`src/rtl/booth32_div_seq.sv`:
```
// rtl/booth32_div_seq.sv - sequential 32/32 restoring divider, signed/unsigned, fixed latency
// One quotient bit per clock; sign correction and divide-by-zero handling in a final FIX cycle.
module booth32_div_seq #(
  parameter int WIDTH = 32,
  parameter int CNT_W = 6
) (
  input  logic             clk,
  input  logic             rst,
  input  logic             start,
  input  logic [WIDTH-1:0] A,
  input  logic [WIDTH-1:0] B,
  input  logic             alu_signed,
  output logic             busy,
  output logic             done,
  output logic [WIDTH-1:0] QUOTIENT,
  output logic [WIDTH-1:0] REMAINDER,
  output logic             div_by_zero,
  output logic             overflow
);

  typedef enum logic [1:0] {S_IDLE, S_CALC, S_FIX} state_t;

  state_t             r_state;
  logic               r_sign_a;
  logic               r_sign_b;
  logic               r_signed;
  logic [WIDTH-1:0]   r_raw_a;
  logic [WIDTH-1:0]   r_raw_b;
  logic [WIDTH-1:0]   r_dvd;
  logic [WIDTH-1:0]   r_dvs;
  logic [WIDTH-1:0]   r_rem;
  logic [CNT_W-1:0]   r_cnt;

  logic               w_a_neg;
  logic               w_b_neg;
  logic [WIDTH-1:0]   w_a_mag;
  logic [WIDTH-1:0]   w_b_mag;
  logic [WIDTH:0]     w_shift;
  logic [WIDTH:0]     w_trial;
  logic               w_ge;
  logic               w_last;
  logic [WIDTH-1:0]   w_q_fix;
  logic [WIDTH-1:0]   w_r_fix;
  logic               w_ovf;

  assign w_a_neg = alu_signed & A[WIDTH-1];
  assign w_b_neg = alu_signed & B[WIDTH-1];
  // Negating the most negative value wraps to itself, which is its correct unsigned magnitude.
  assign w_a_mag = w_a_neg ? -A : A;
  assign w_b_mag = w_b_neg ? -B : B;

  assign w_shift = {r_rem, r_dvd[WIDTH-1]};
  assign w_trial = w_shift - {1'b0, r_dvs};
  assign w_ge    = ~w_trial[WIDTH];
  assign w_last  = (r_cnt == CNT_W'(WIDTH - 1));

  assign w_q_fix = (r_sign_a ^ r_sign_b) ? -r_dvd : r_dvd;
  assign w_r_fix = r_sign_a ? -r_rem : r_rem;
  assign w_ovf   = r_signed && (r_raw_a == {1'b1, {(WIDTH-1){1'b0}}}) && (r_raw_b == {WIDTH{1'b1}});

  always_ff @(posedge clk) begin
    if (rst) begin
      r_state     <= S_IDLE;
      r_sign_a    <= 1'b0;
      r_sign_b    <= 1'b0;
      r_signed    <= 1'b0;
      r_raw_a     <= '0;
      r_raw_b     <= '0;
      r_dvd       <= '0;
      r_dvs       <= '0;
      r_rem       <= '0;
      r_cnt       <= '0;
      busy        <= 1'b0;
      done        <= 1'b0;
      QUOTIENT    <= '0;
      REMAINDER   <= '0;
      div_by_zero <= 1'b0;
      overflow    <= 1'b0;
    end else begin
      done <= 1'b0;
      case (r_state)
        S_IDLE: begin
          if (start) begin
            r_sign_a <= w_a_neg;
            r_sign_b <= w_b_neg;
            r_signed <= alu_signed;
            r_raw_a  <= A;
            r_raw_b  <= B;
            r_dvd    <= w_a_mag;
            r_dvs    <= w_b_mag;
            r_rem    <= '0;
            r_cnt    <= '0;
            busy     <= 1'b1;
            r_state  <= S_CALC;
          end
        end
        S_CALC: begin
          // Quotient bits shift into the vacated dividend LSBs.
          r_rem <= w_ge ? w_trial[WIDTH-1:0] : w_shift[WIDTH-1:0];
          r_dvd <= {r_dvd[WIDTH-2:0], w_ge};
          r_cnt <= r_cnt + 1'b1;
          if (w_last) r_state <= S_FIX;
        end
        S_FIX: begin
          if (r_dvs == '0) begin
            QUOTIENT    <= {WIDTH{1'b1}};
            REMAINDER   <= r_raw_a;
            div_by_zero <= 1'b1;
            overflow    <= 1'b0;
          end else begin
            QUOTIENT    <= w_q_fix;
            REMAINDER   <= w_r_fix;
            div_by_zero <= 1'b0;
            overflow    <= w_ovf;
          end
          done    <= 1'b1;
          busy    <= 1'b0;
          r_state <= S_IDLE;
        end
        default: r_state <= S_IDLE;
      endcase
    end
  end

endmodule
```
`config.mk`:
```
export PLATFORM = ihp-sg13g2
export DESIGN_NAME = booth32_div_seq
export DESIGN_NICKNAME = d
export VERILOG_FILES = /design/src/rtl/booth32_div_seq.sv
export SDC_FILE = /design/constraint.sdc
export NUM_CORES = 1
export LEC_CHECK = 0
export BUFFER_PORTS_ARGS = -buffer_cell sg13g2_buf_2
export CORE_MARGIN = 25
export CORE_UTILIZATION = 56
export CTS_BUF_LIST = sg13g2_buf_4 sg13g2_buf_8
export DETAILED_ROUTE_END_ITERATION = 12
export GPL_ROUTABILITY_DRIVEN = 1
export PLACE_DENSITY = 0.77
export SLEW_MARGIN = 20
export SYNTH_ARGS = -nofsm -noshare
export SYNTH_HDL_FRONTEND = slang
export SYNTH_SLANG_ARGS = --single-unit
```
`constraint.sdc`:
```
create_clock -name clk -period 2.87 [get_ports clk]
set_clock_uncertainty 0.15 [all_clocks]
set_input_delay 0.574 -clock clk [delete_from_list [all_inputs] [get_ports clk]]
set_output_delay 0.574 -clock clk [all_outputs]
set_load 0.02 [all_outputs]
```
==> results of run 1 <==
## flip-flops by register name (all words and copies together) (netlist names)
register and count:
r_raw_b 32, div_by_zero 1, r_raw_a 32, REMAINDER 32, overflow 1, r_rem 32
r_sign_b 1, busy 1, r_signed 1, r_state 2, r_dvd 32, r_dvs 31
QUOTIENT 32, done 1, r_sign_a 1, r_cnt 6
## area by class of cell
| class | count | area, µm² |
|---|---|---|
| fill | 2549 | 17200 |
| timing repair buffer | 351 | 2850 |
| tie | 238 | 1730 |
| multi-input combinational | 1438 | 13900 |
| clock inverter | 2 | 10.9 |
| sequential | 238 | 11700 |
| clock buffer | 41 | 967 |
| inverter | 90 | 490 |
## kinds of logic (layout without fill, tap and decap cells)
logic type                Yosys count  in the layout
and+or+nand+nor                   874            874
buffers and inverters             339            484
muxes                               6              6
DFF                               238            238
AOI/OAI and AO/OA                 404            404
other                               1            238
xor gates and xnor gates          154            154
## critical path: stages (launching register included)
cell and delay, ns:
dfrbpq_1 0.27, inv_1 0.12, a221oi_1 0.25, o21ai_1 0.15
a21o_1 0.16, a21oi_2 0.15, o21ai_1 0.13, a22oi_1 0.15
o21ai_1 0.13, and2_1 0.10, a21oi_1 0.09, xnor2_1 0.16
buf_8 0.13, buf_1 0.17, buf_1 0.14, mux2_1 0.11
a21oi_1 0.06
## per-stage QoR
step           worst slack [ns]  TNS (ns)  cells  area, µm²  total power, W
3_3_place_gp             0.0299         0   2352      30600         0.00621
4_1_cts                   0.184         0   2395      31500         0.00816
6_report                  0.120         0   2398      31600         0.00819
5_1_grt                 -0.0304   -0.0304   2398      31600         0.00849
3_5_place_dp            -0.0685    -0.132   2352      30600         0.00626
2_1_floorplan            0.0952         0   2253      29700         0.00591
## routing by layer
metal | routed length (µm) | part of all wire (%) | global-route usage, % | vias up
Metal5 | 6 | 0.0094 | 0 | -
Metal2 | 31500 | 49 | 26.3 | 6554
Metal3 | 29700 | 47 | 18.6 | 447
Metal4 | 2630 | 4.1 | 0.221 | 2
Metal1 | - | - | - | 7479
## layout by cell type, fill, tap and decap left out, drive strengths merged
cell type and count:
a21o 8, a21oi 195, a221oi 37, a22oi 18, and2 13, and3 4
and4 3, buf 392, dfrbpq 238, inv 92, mux2 6, nand2 303
nand2b 38, nand3 81, nand3b 5, nand4 50, nor2 169, nor2b 36
nor3 73, nor4 33, o21ai 146, or2 24, or3 2, or4 40
tiehi 238, xnor2 101, xor2 53
## how the worst min path moves through the flow
stage / from / to
6_report: r_raw_b[25] / r_raw_b[25]
5_1_grt: r_raw_b[30] / r_raw_b[30]
4_1_cts: r_cnt[5] / r_state[1]
3_5_place_dp: r_cnt[5] / r_state[1]
3_3_place_gp: r_cnt[5] / r_state[1]
2_1_floorplan: r_cnt[5] / r_state[1]
## repair_timing
action                     CTS  global route
resized for setup            0             3
setup buffers                0             3
setup endpoints to repair    0             7
## where the power goes
group / internal, W / switching, W
Sequential: 0.00471 / 0.000143
Combinational: 0.000538 / 0.000876
Clock: 0.00106 / 0.000860
Total: 0.00631 / 0.00188
==> results.sh, run 1 <==
export IMPL_tap_cells=0
export IMPL_htreeDepth=3
export IMPL_die_w_um=273
export IMPL_power_leakage_nw=1210
export IMPL_critPathCapture="r_dvd[0]"
export IMPL_r2r_start="r_rem[1]"
export IMPL_grt_antenna_before_repair=0
export IMPL_fin_util_pct=64.7
export IMPL_cts_sinks=238
export IMPL_post_drt_wl_per_cell_um=26.6
export IMPL_ir_drop_uv=5560
export IMPL_rrSetupSlack_ns=0.12
export IMPL_place_congestion=0.553
export IMPL_firstDrtPassIters=5
export IMPL_clkLatencyLatePin_ns=0.28
export IMPL_hold_buffers=0
export IMPL_rsz0062_at_grt="yes"
export IMPL_synth_xor_area_share_pct=7.99
export IMPL_initial_core_util_pct=57.3
export IMPL_status="completed"
export IMPL_relSlewSlack_pct=82.0
export IMPL_finalMaxSlewViolations=0
export IMPL_worstPathRequired_ns=2.87
export IMPL_std_cell_rows=58
export IMPL_r2r_end="r_dvd[0]"
export IMPL_synth_ff_type="dfrbpq_1"
export IMPL_cp_max_fo=8
export IMPL_cts_tree="built"
export IMPL_synth_area_leaders="dfrbpq_1 (42%), nand2_1 (7.8%), a21oi_1 (6.3%)"
export IMPL_fmax_ghz=0.364
export IMPL_critPathLaunch="r_rem[1]"
export IMPL_synthCells=2016
export IMPL_grt_ovfl_total=0
export IMPL_pin_count=136
export IMPL_nNetsFinal=2464
export IMPL_die_area_um2=74800
export IMPL_reg2reg_depth=16
export IMPL_tightest_slew_ns=0.451
export IMPL_p_per_area_nw_per_um2=259
export IMPL_maxCapViolations=0
export IMPL_postRouteAntennaNets=0
export IMPL_synth_top_cell_by_area="dfrbpq_1"
export IMPL_avgSynthCellArea_um2=13.9
export IMPL_drive_above_1_share_pct=8.38
export IMPL_min_path_cells=2
export IMPL_numCtsBuffers=39
export IMPL_cp_arrival_ns=2.75
export IMPL_syn_area_um2=28000
export IMPL_worstSetupPathType="reg -> reg"
export IMPL_synth_warnings=1
export IMPL_yosys_area_share_simple_pct=27.1
export IMPL_die_height_um=273
export IMPL_root_buffer="buf_8"
export IMPL_dr_total_vias=14482
export IMPL_drcViolationCount=0
export IMPL_synthMuxAreaShare_pct=0.389
export IMPL_yosysMostFrequentCell="nand2_1"
export IMPL_synth_seq_area_share_pct=41.7
export IMPL_cts_buffer_depth=3
export IMPL_port_buffers=135
export IMPL_synth_compound_area_share_pct=14.1
export IMPL_setup_violations=0
export IMPL_track_usage_pct=11.1
export IMPL_start_kind="register"
export IMPL_grt_max_degree=9
export IMPL_grt_pass1_vias=14229
export IMPL_viasPerCell=6.04
export IMPL_synth_comb_area_leader="simple AND/OR/NAND/NOR gates"
export IMPL_period_share_pct=95.8
export IMPL_hold_viol_final=0
export IMPL_drt_wl_total_um=63800
export IMPL_synthTopCellsByCount="nand2_1 (301), dfrbpq_1 (238), buf_1 (216)"
export IMPL_n_antenna_cell=0
export IMPL_core_um2=48800
export IMPL_ys_ff_latch=238
export IMPL_synth_cell_types=35
export IMPL_worst_hold_slack_ns=0.150
export IMPL_end_kind="register"
export IMPL_area_growth_pct=12.9
export IMPL_synth_top_cell_area_share_pct=41.7
export IMPL_grt_pass1_wl_um=97100
export IMPL_min_path_type="reg -> reg"
export IMPL_drtIter0Drc=1134
export IMPL_dp_hpwl_um=52500
export IMPL_cts_clk_slew_worst_paths_ns=0.03
export IMPL_layout_min_cycle_time_ns=2.75
export IMPL_fanout_violations=0
No activity file was read; power rests on OpenSTA's default activity.
==> run 2: changes to the inputs <==
--- a/config.mk
+++ b/config.mk
@@ -6,7 +6,6 @@
 export NUM_CORES = 1
 export LEC_CHECK = 0
 export BUFFER_PORTS_ARGS = -buffer_cell sg13g2_buf_2
-export CORE_MARGIN = 25
 export CORE_UTILIZATION = 56
 export CTS_BUF_LIST = sg13g2_buf_4 sg13g2_buf_8
 export DETAILED_ROUTE_END_ITERATION = 12
@@ -16,3 +15,4 @@
 export SYNTH_ARGS = -nofsm -noshare
 export SYNTH_HDL_FRONTEND = slang
 export SYNTH_SLANG_ARGS = --single-unit
+export TNS_END_PERCENT = 10
==> run 2 against run 1 <==
Flip-flop and latch count unchanged. Sequential power about the same. Critical path depth up 2. Sequential share of layout area down 0.16 points. Clock-buffer cell count unchanged. Routed wire length down 0.99%. Critical path type unchanged. Highest routed layer unchanged.
==> results.sh, run 2 (synthesized netlist as in run 1, its figures left out) <==
export IMPL_status="completed"
export IMPL_rrSetupSlack_ns=0.20
export IMPL_pin_count=136
export IMPL_numCtsBuffers=39
export IMPL_hold_viol_final=0
export IMPL_finalMaxSlewViolations=0
export IMPL_viasPerCell=6.09
export IMPL_cp_arrival_ns=2.67
export IMPL_initial_core_util_pct=57.2
export IMPL_p_per_area_nw_per_um2=259
export IMPL_use_metal3_pct=20.3
export IMPL_period_share_pct=92.9
export IMPL_use_metal2_pct=29.8
export IMPL_r2r_start="r_rem[1]"
export IMPL_drive_above_1_share_pct=8.65
export IMPL_track_usage_pct=12.3
export IMPL_rsz0062_at_grt="no"
export IMPL_worstPathRequired_ns=2.87
export IMPL_ir_drop_uv=8820
export IMPL_grt_max_degree=9
export IMPL_r2r_end="r_dvd[0]"
export IMPL_fin_tns_setup_ns=0
export IMPL_die_area_um2=66800
export IMPL_cts_clk_slew_worst_paths_ns=0.04
export IMPL_drcViolationCount=0
export IMPL_worstSetupPathType="reg -> reg"
export IMPL_fanout_violations=0
export IMPL_stdcell_count=2417
export IMPL_fmax_ghz=0.375
export IMPL_die_height_um=258
export IMPL_core_um2=48900
export IMPL_firstDrtPassIters=5
export IMPL_die_w_um=258
export IMPL_max_stage_delay_ns=0.20
export IMPL_n_antenna_cell=0
export IMPL_tightest_slew_ns=0.535
export IMPL_min_path_type="reg -> reg"
export IMPL_layout_min_cycle_time_ns=2.67
export IMPL_clkLatencyLatePin_ns=0.29
export IMPL_port_buffers=135
export IMPL_dp_cells=2369
export IMPL_top_usage_layer="Metal2"
export IMPL_metal3_length_um=28700
export IMPL_worstHoldStart="REMAINDER[2]"
export IMPL_gr_usage_metal4_pct=0.207
export IMPL_whs_endpoint="REMAINDER[2]"
export IMPL_tap_cells=0
export IMPL_relSlewSlack_pct=78.7
export IMPL_metal4_length_um=3620
export IMPL_post_drt_wl_per_cell_um=26.1
export IMPL_power_leakage_nw=1210
export IMPL_area_growth_pct=13.4
export IMPL_postRouteAntennaNets=0
export IMPL_nFillCells=2559
export IMPL_root_buffer="buf_8"
export IMPL_place_congestion=0.578
export IMPL_multi_input_area_um2=13900
export IMPL_grt_antenna_before_repair=0
export IMPL_dr_total_vias=14716
export IMPL_cts_buffer_depth=3
export IMPL_grt_pass1_wl_um=97400
export IMPL_routedLengthmetal2_um=30800
export IMPL_reg2reg_depth=18
export IMPL_grt_pass1_vias=14363
export IMPL_htreeDepth=3
export IMPL_crit_top_cell="o21ai_1"
export IMPL_drt_wl_total_um=63200
export IMPL_power_w=0.00822
export IMPL_stdcell_area_um2=31700
export IMPL_dp_hpwl_um=51600
export IMPL_fin_util_pct=64.8
export IMPL_end_kind="register"
export IMPL_final_common_cell="nand2_1"
export IMPL_nNetsFinal=2483
export IMPL_cts_tree="built"
export IMPL_cp_max_fo=8
export IMPL_std_cell_rows=58
export IMPL_worstPathCellList="buf_1 -> inv_1 -> a221oi_1 -> buf_2 -> o21ai_1 -> a21o_2 -> a21oi_2 -> o21ai_1 -> a22oi_1 -> o21ai_1 -> and2_1 -> a21oi_1 -> xnor2_1 -> buf_2 -> buf_4 -> buf_1 -> mux2_1 -> a21oi_1"
export IMPL_min_path_cells=2
export IMPL_layout_common_cells="nand2_1 (301), tiehi (238), dfrbpq_1 (237)"
export IMPL_grt_ovfl_total=0
export IMPL_cts_sinks=238
export IMPL_slowest_stage="a21o_2"
export IMPL_final_seq_area_um2=11700
export IMPL_maxCapViolations=0
export IMPL_place_area_um2=30700
export IMPL_start_kind="register"
export IMPL_setup_violations=0
export IMPL_drtIter0Drc=1112
## run 2: layout make-up
cell class / instances / share of cell area (%)
timing repair buffer: 370 / 9.45
clock inverter: 2 / 0.0343
clock buffer: 41 / 3.05
multi-input combinational: 1438 / 43.7
tie: 238 / 5.44
inverter: 90 / 1.54
sequential: 238 / 36.8
## run 2: how the worst max path moves through the flow
| stage | from | endpoint | slack [ns] | cells after the start |
|---|---|---|---|---|
| 3_5_place_dp | A[0] | r_dvd[30] | 0.08 | 15 |
| 3_3_place_gp | A[0] | r_dvd[30] | 0.1 | 15 |
| 5_1_grt | r_rem[1] | r_rem[25] | 0.02 | 19 |
| 4_1_cts | r_rem[1] | r_rem[23] | 0.11 | 18 |
| 6_report | r_rem[1] | r_dvd[0] | 0.20 | 18 |
| 2_1_floorplan | A[0] | r_dvd[30] | 0.1 | 17 |
## run 2: timing repair
action / 4_1_cts / 5_1_grt
gates resized for setup: 0 / 7
setup endpoints to repair: 0 / 29
setup buffers: 0 / 5
hold buffers: 0 / 0
## run 2: per-layer routing
layer	share of wire [%]	vias to the layer above
Metal5	0.070	-
Metal4	5.7	6
Metal3	45	578
Metal2	49	6643
Metal1	-	7489
## run 2: where the power goes
part	internal, W	switching, W
clock network	0.00106	0.000873
logic	0.000549	0.000881
registers	0.00471	0.000149
## run 2: critical path, delay by kind of cell, from the launching register on
family,cells,cell delay (ns)
AOI/OAI and AO/OA,9,1.10
xor gates and xnor gates,1,0.12
buffers and inverters,6,0.76
DFF,1,0.19
muxes,1,0.12
and+or+nand+nor,1,0.09
## run 2: through the flow
| step | hold WS (ns) | setup slack (ns) |
|---|---|---|
| after floorplan | 0.110 | 0.0952 |
| after global placement | 0.129 | 0.0971 |
| after detailed placement | 0.142 | 0.0760 |
| after CTS | 0.150 | 0.107 |
| after global routing | 0.168 | 0.0218 |
| final | 0.145 | 0.204 |
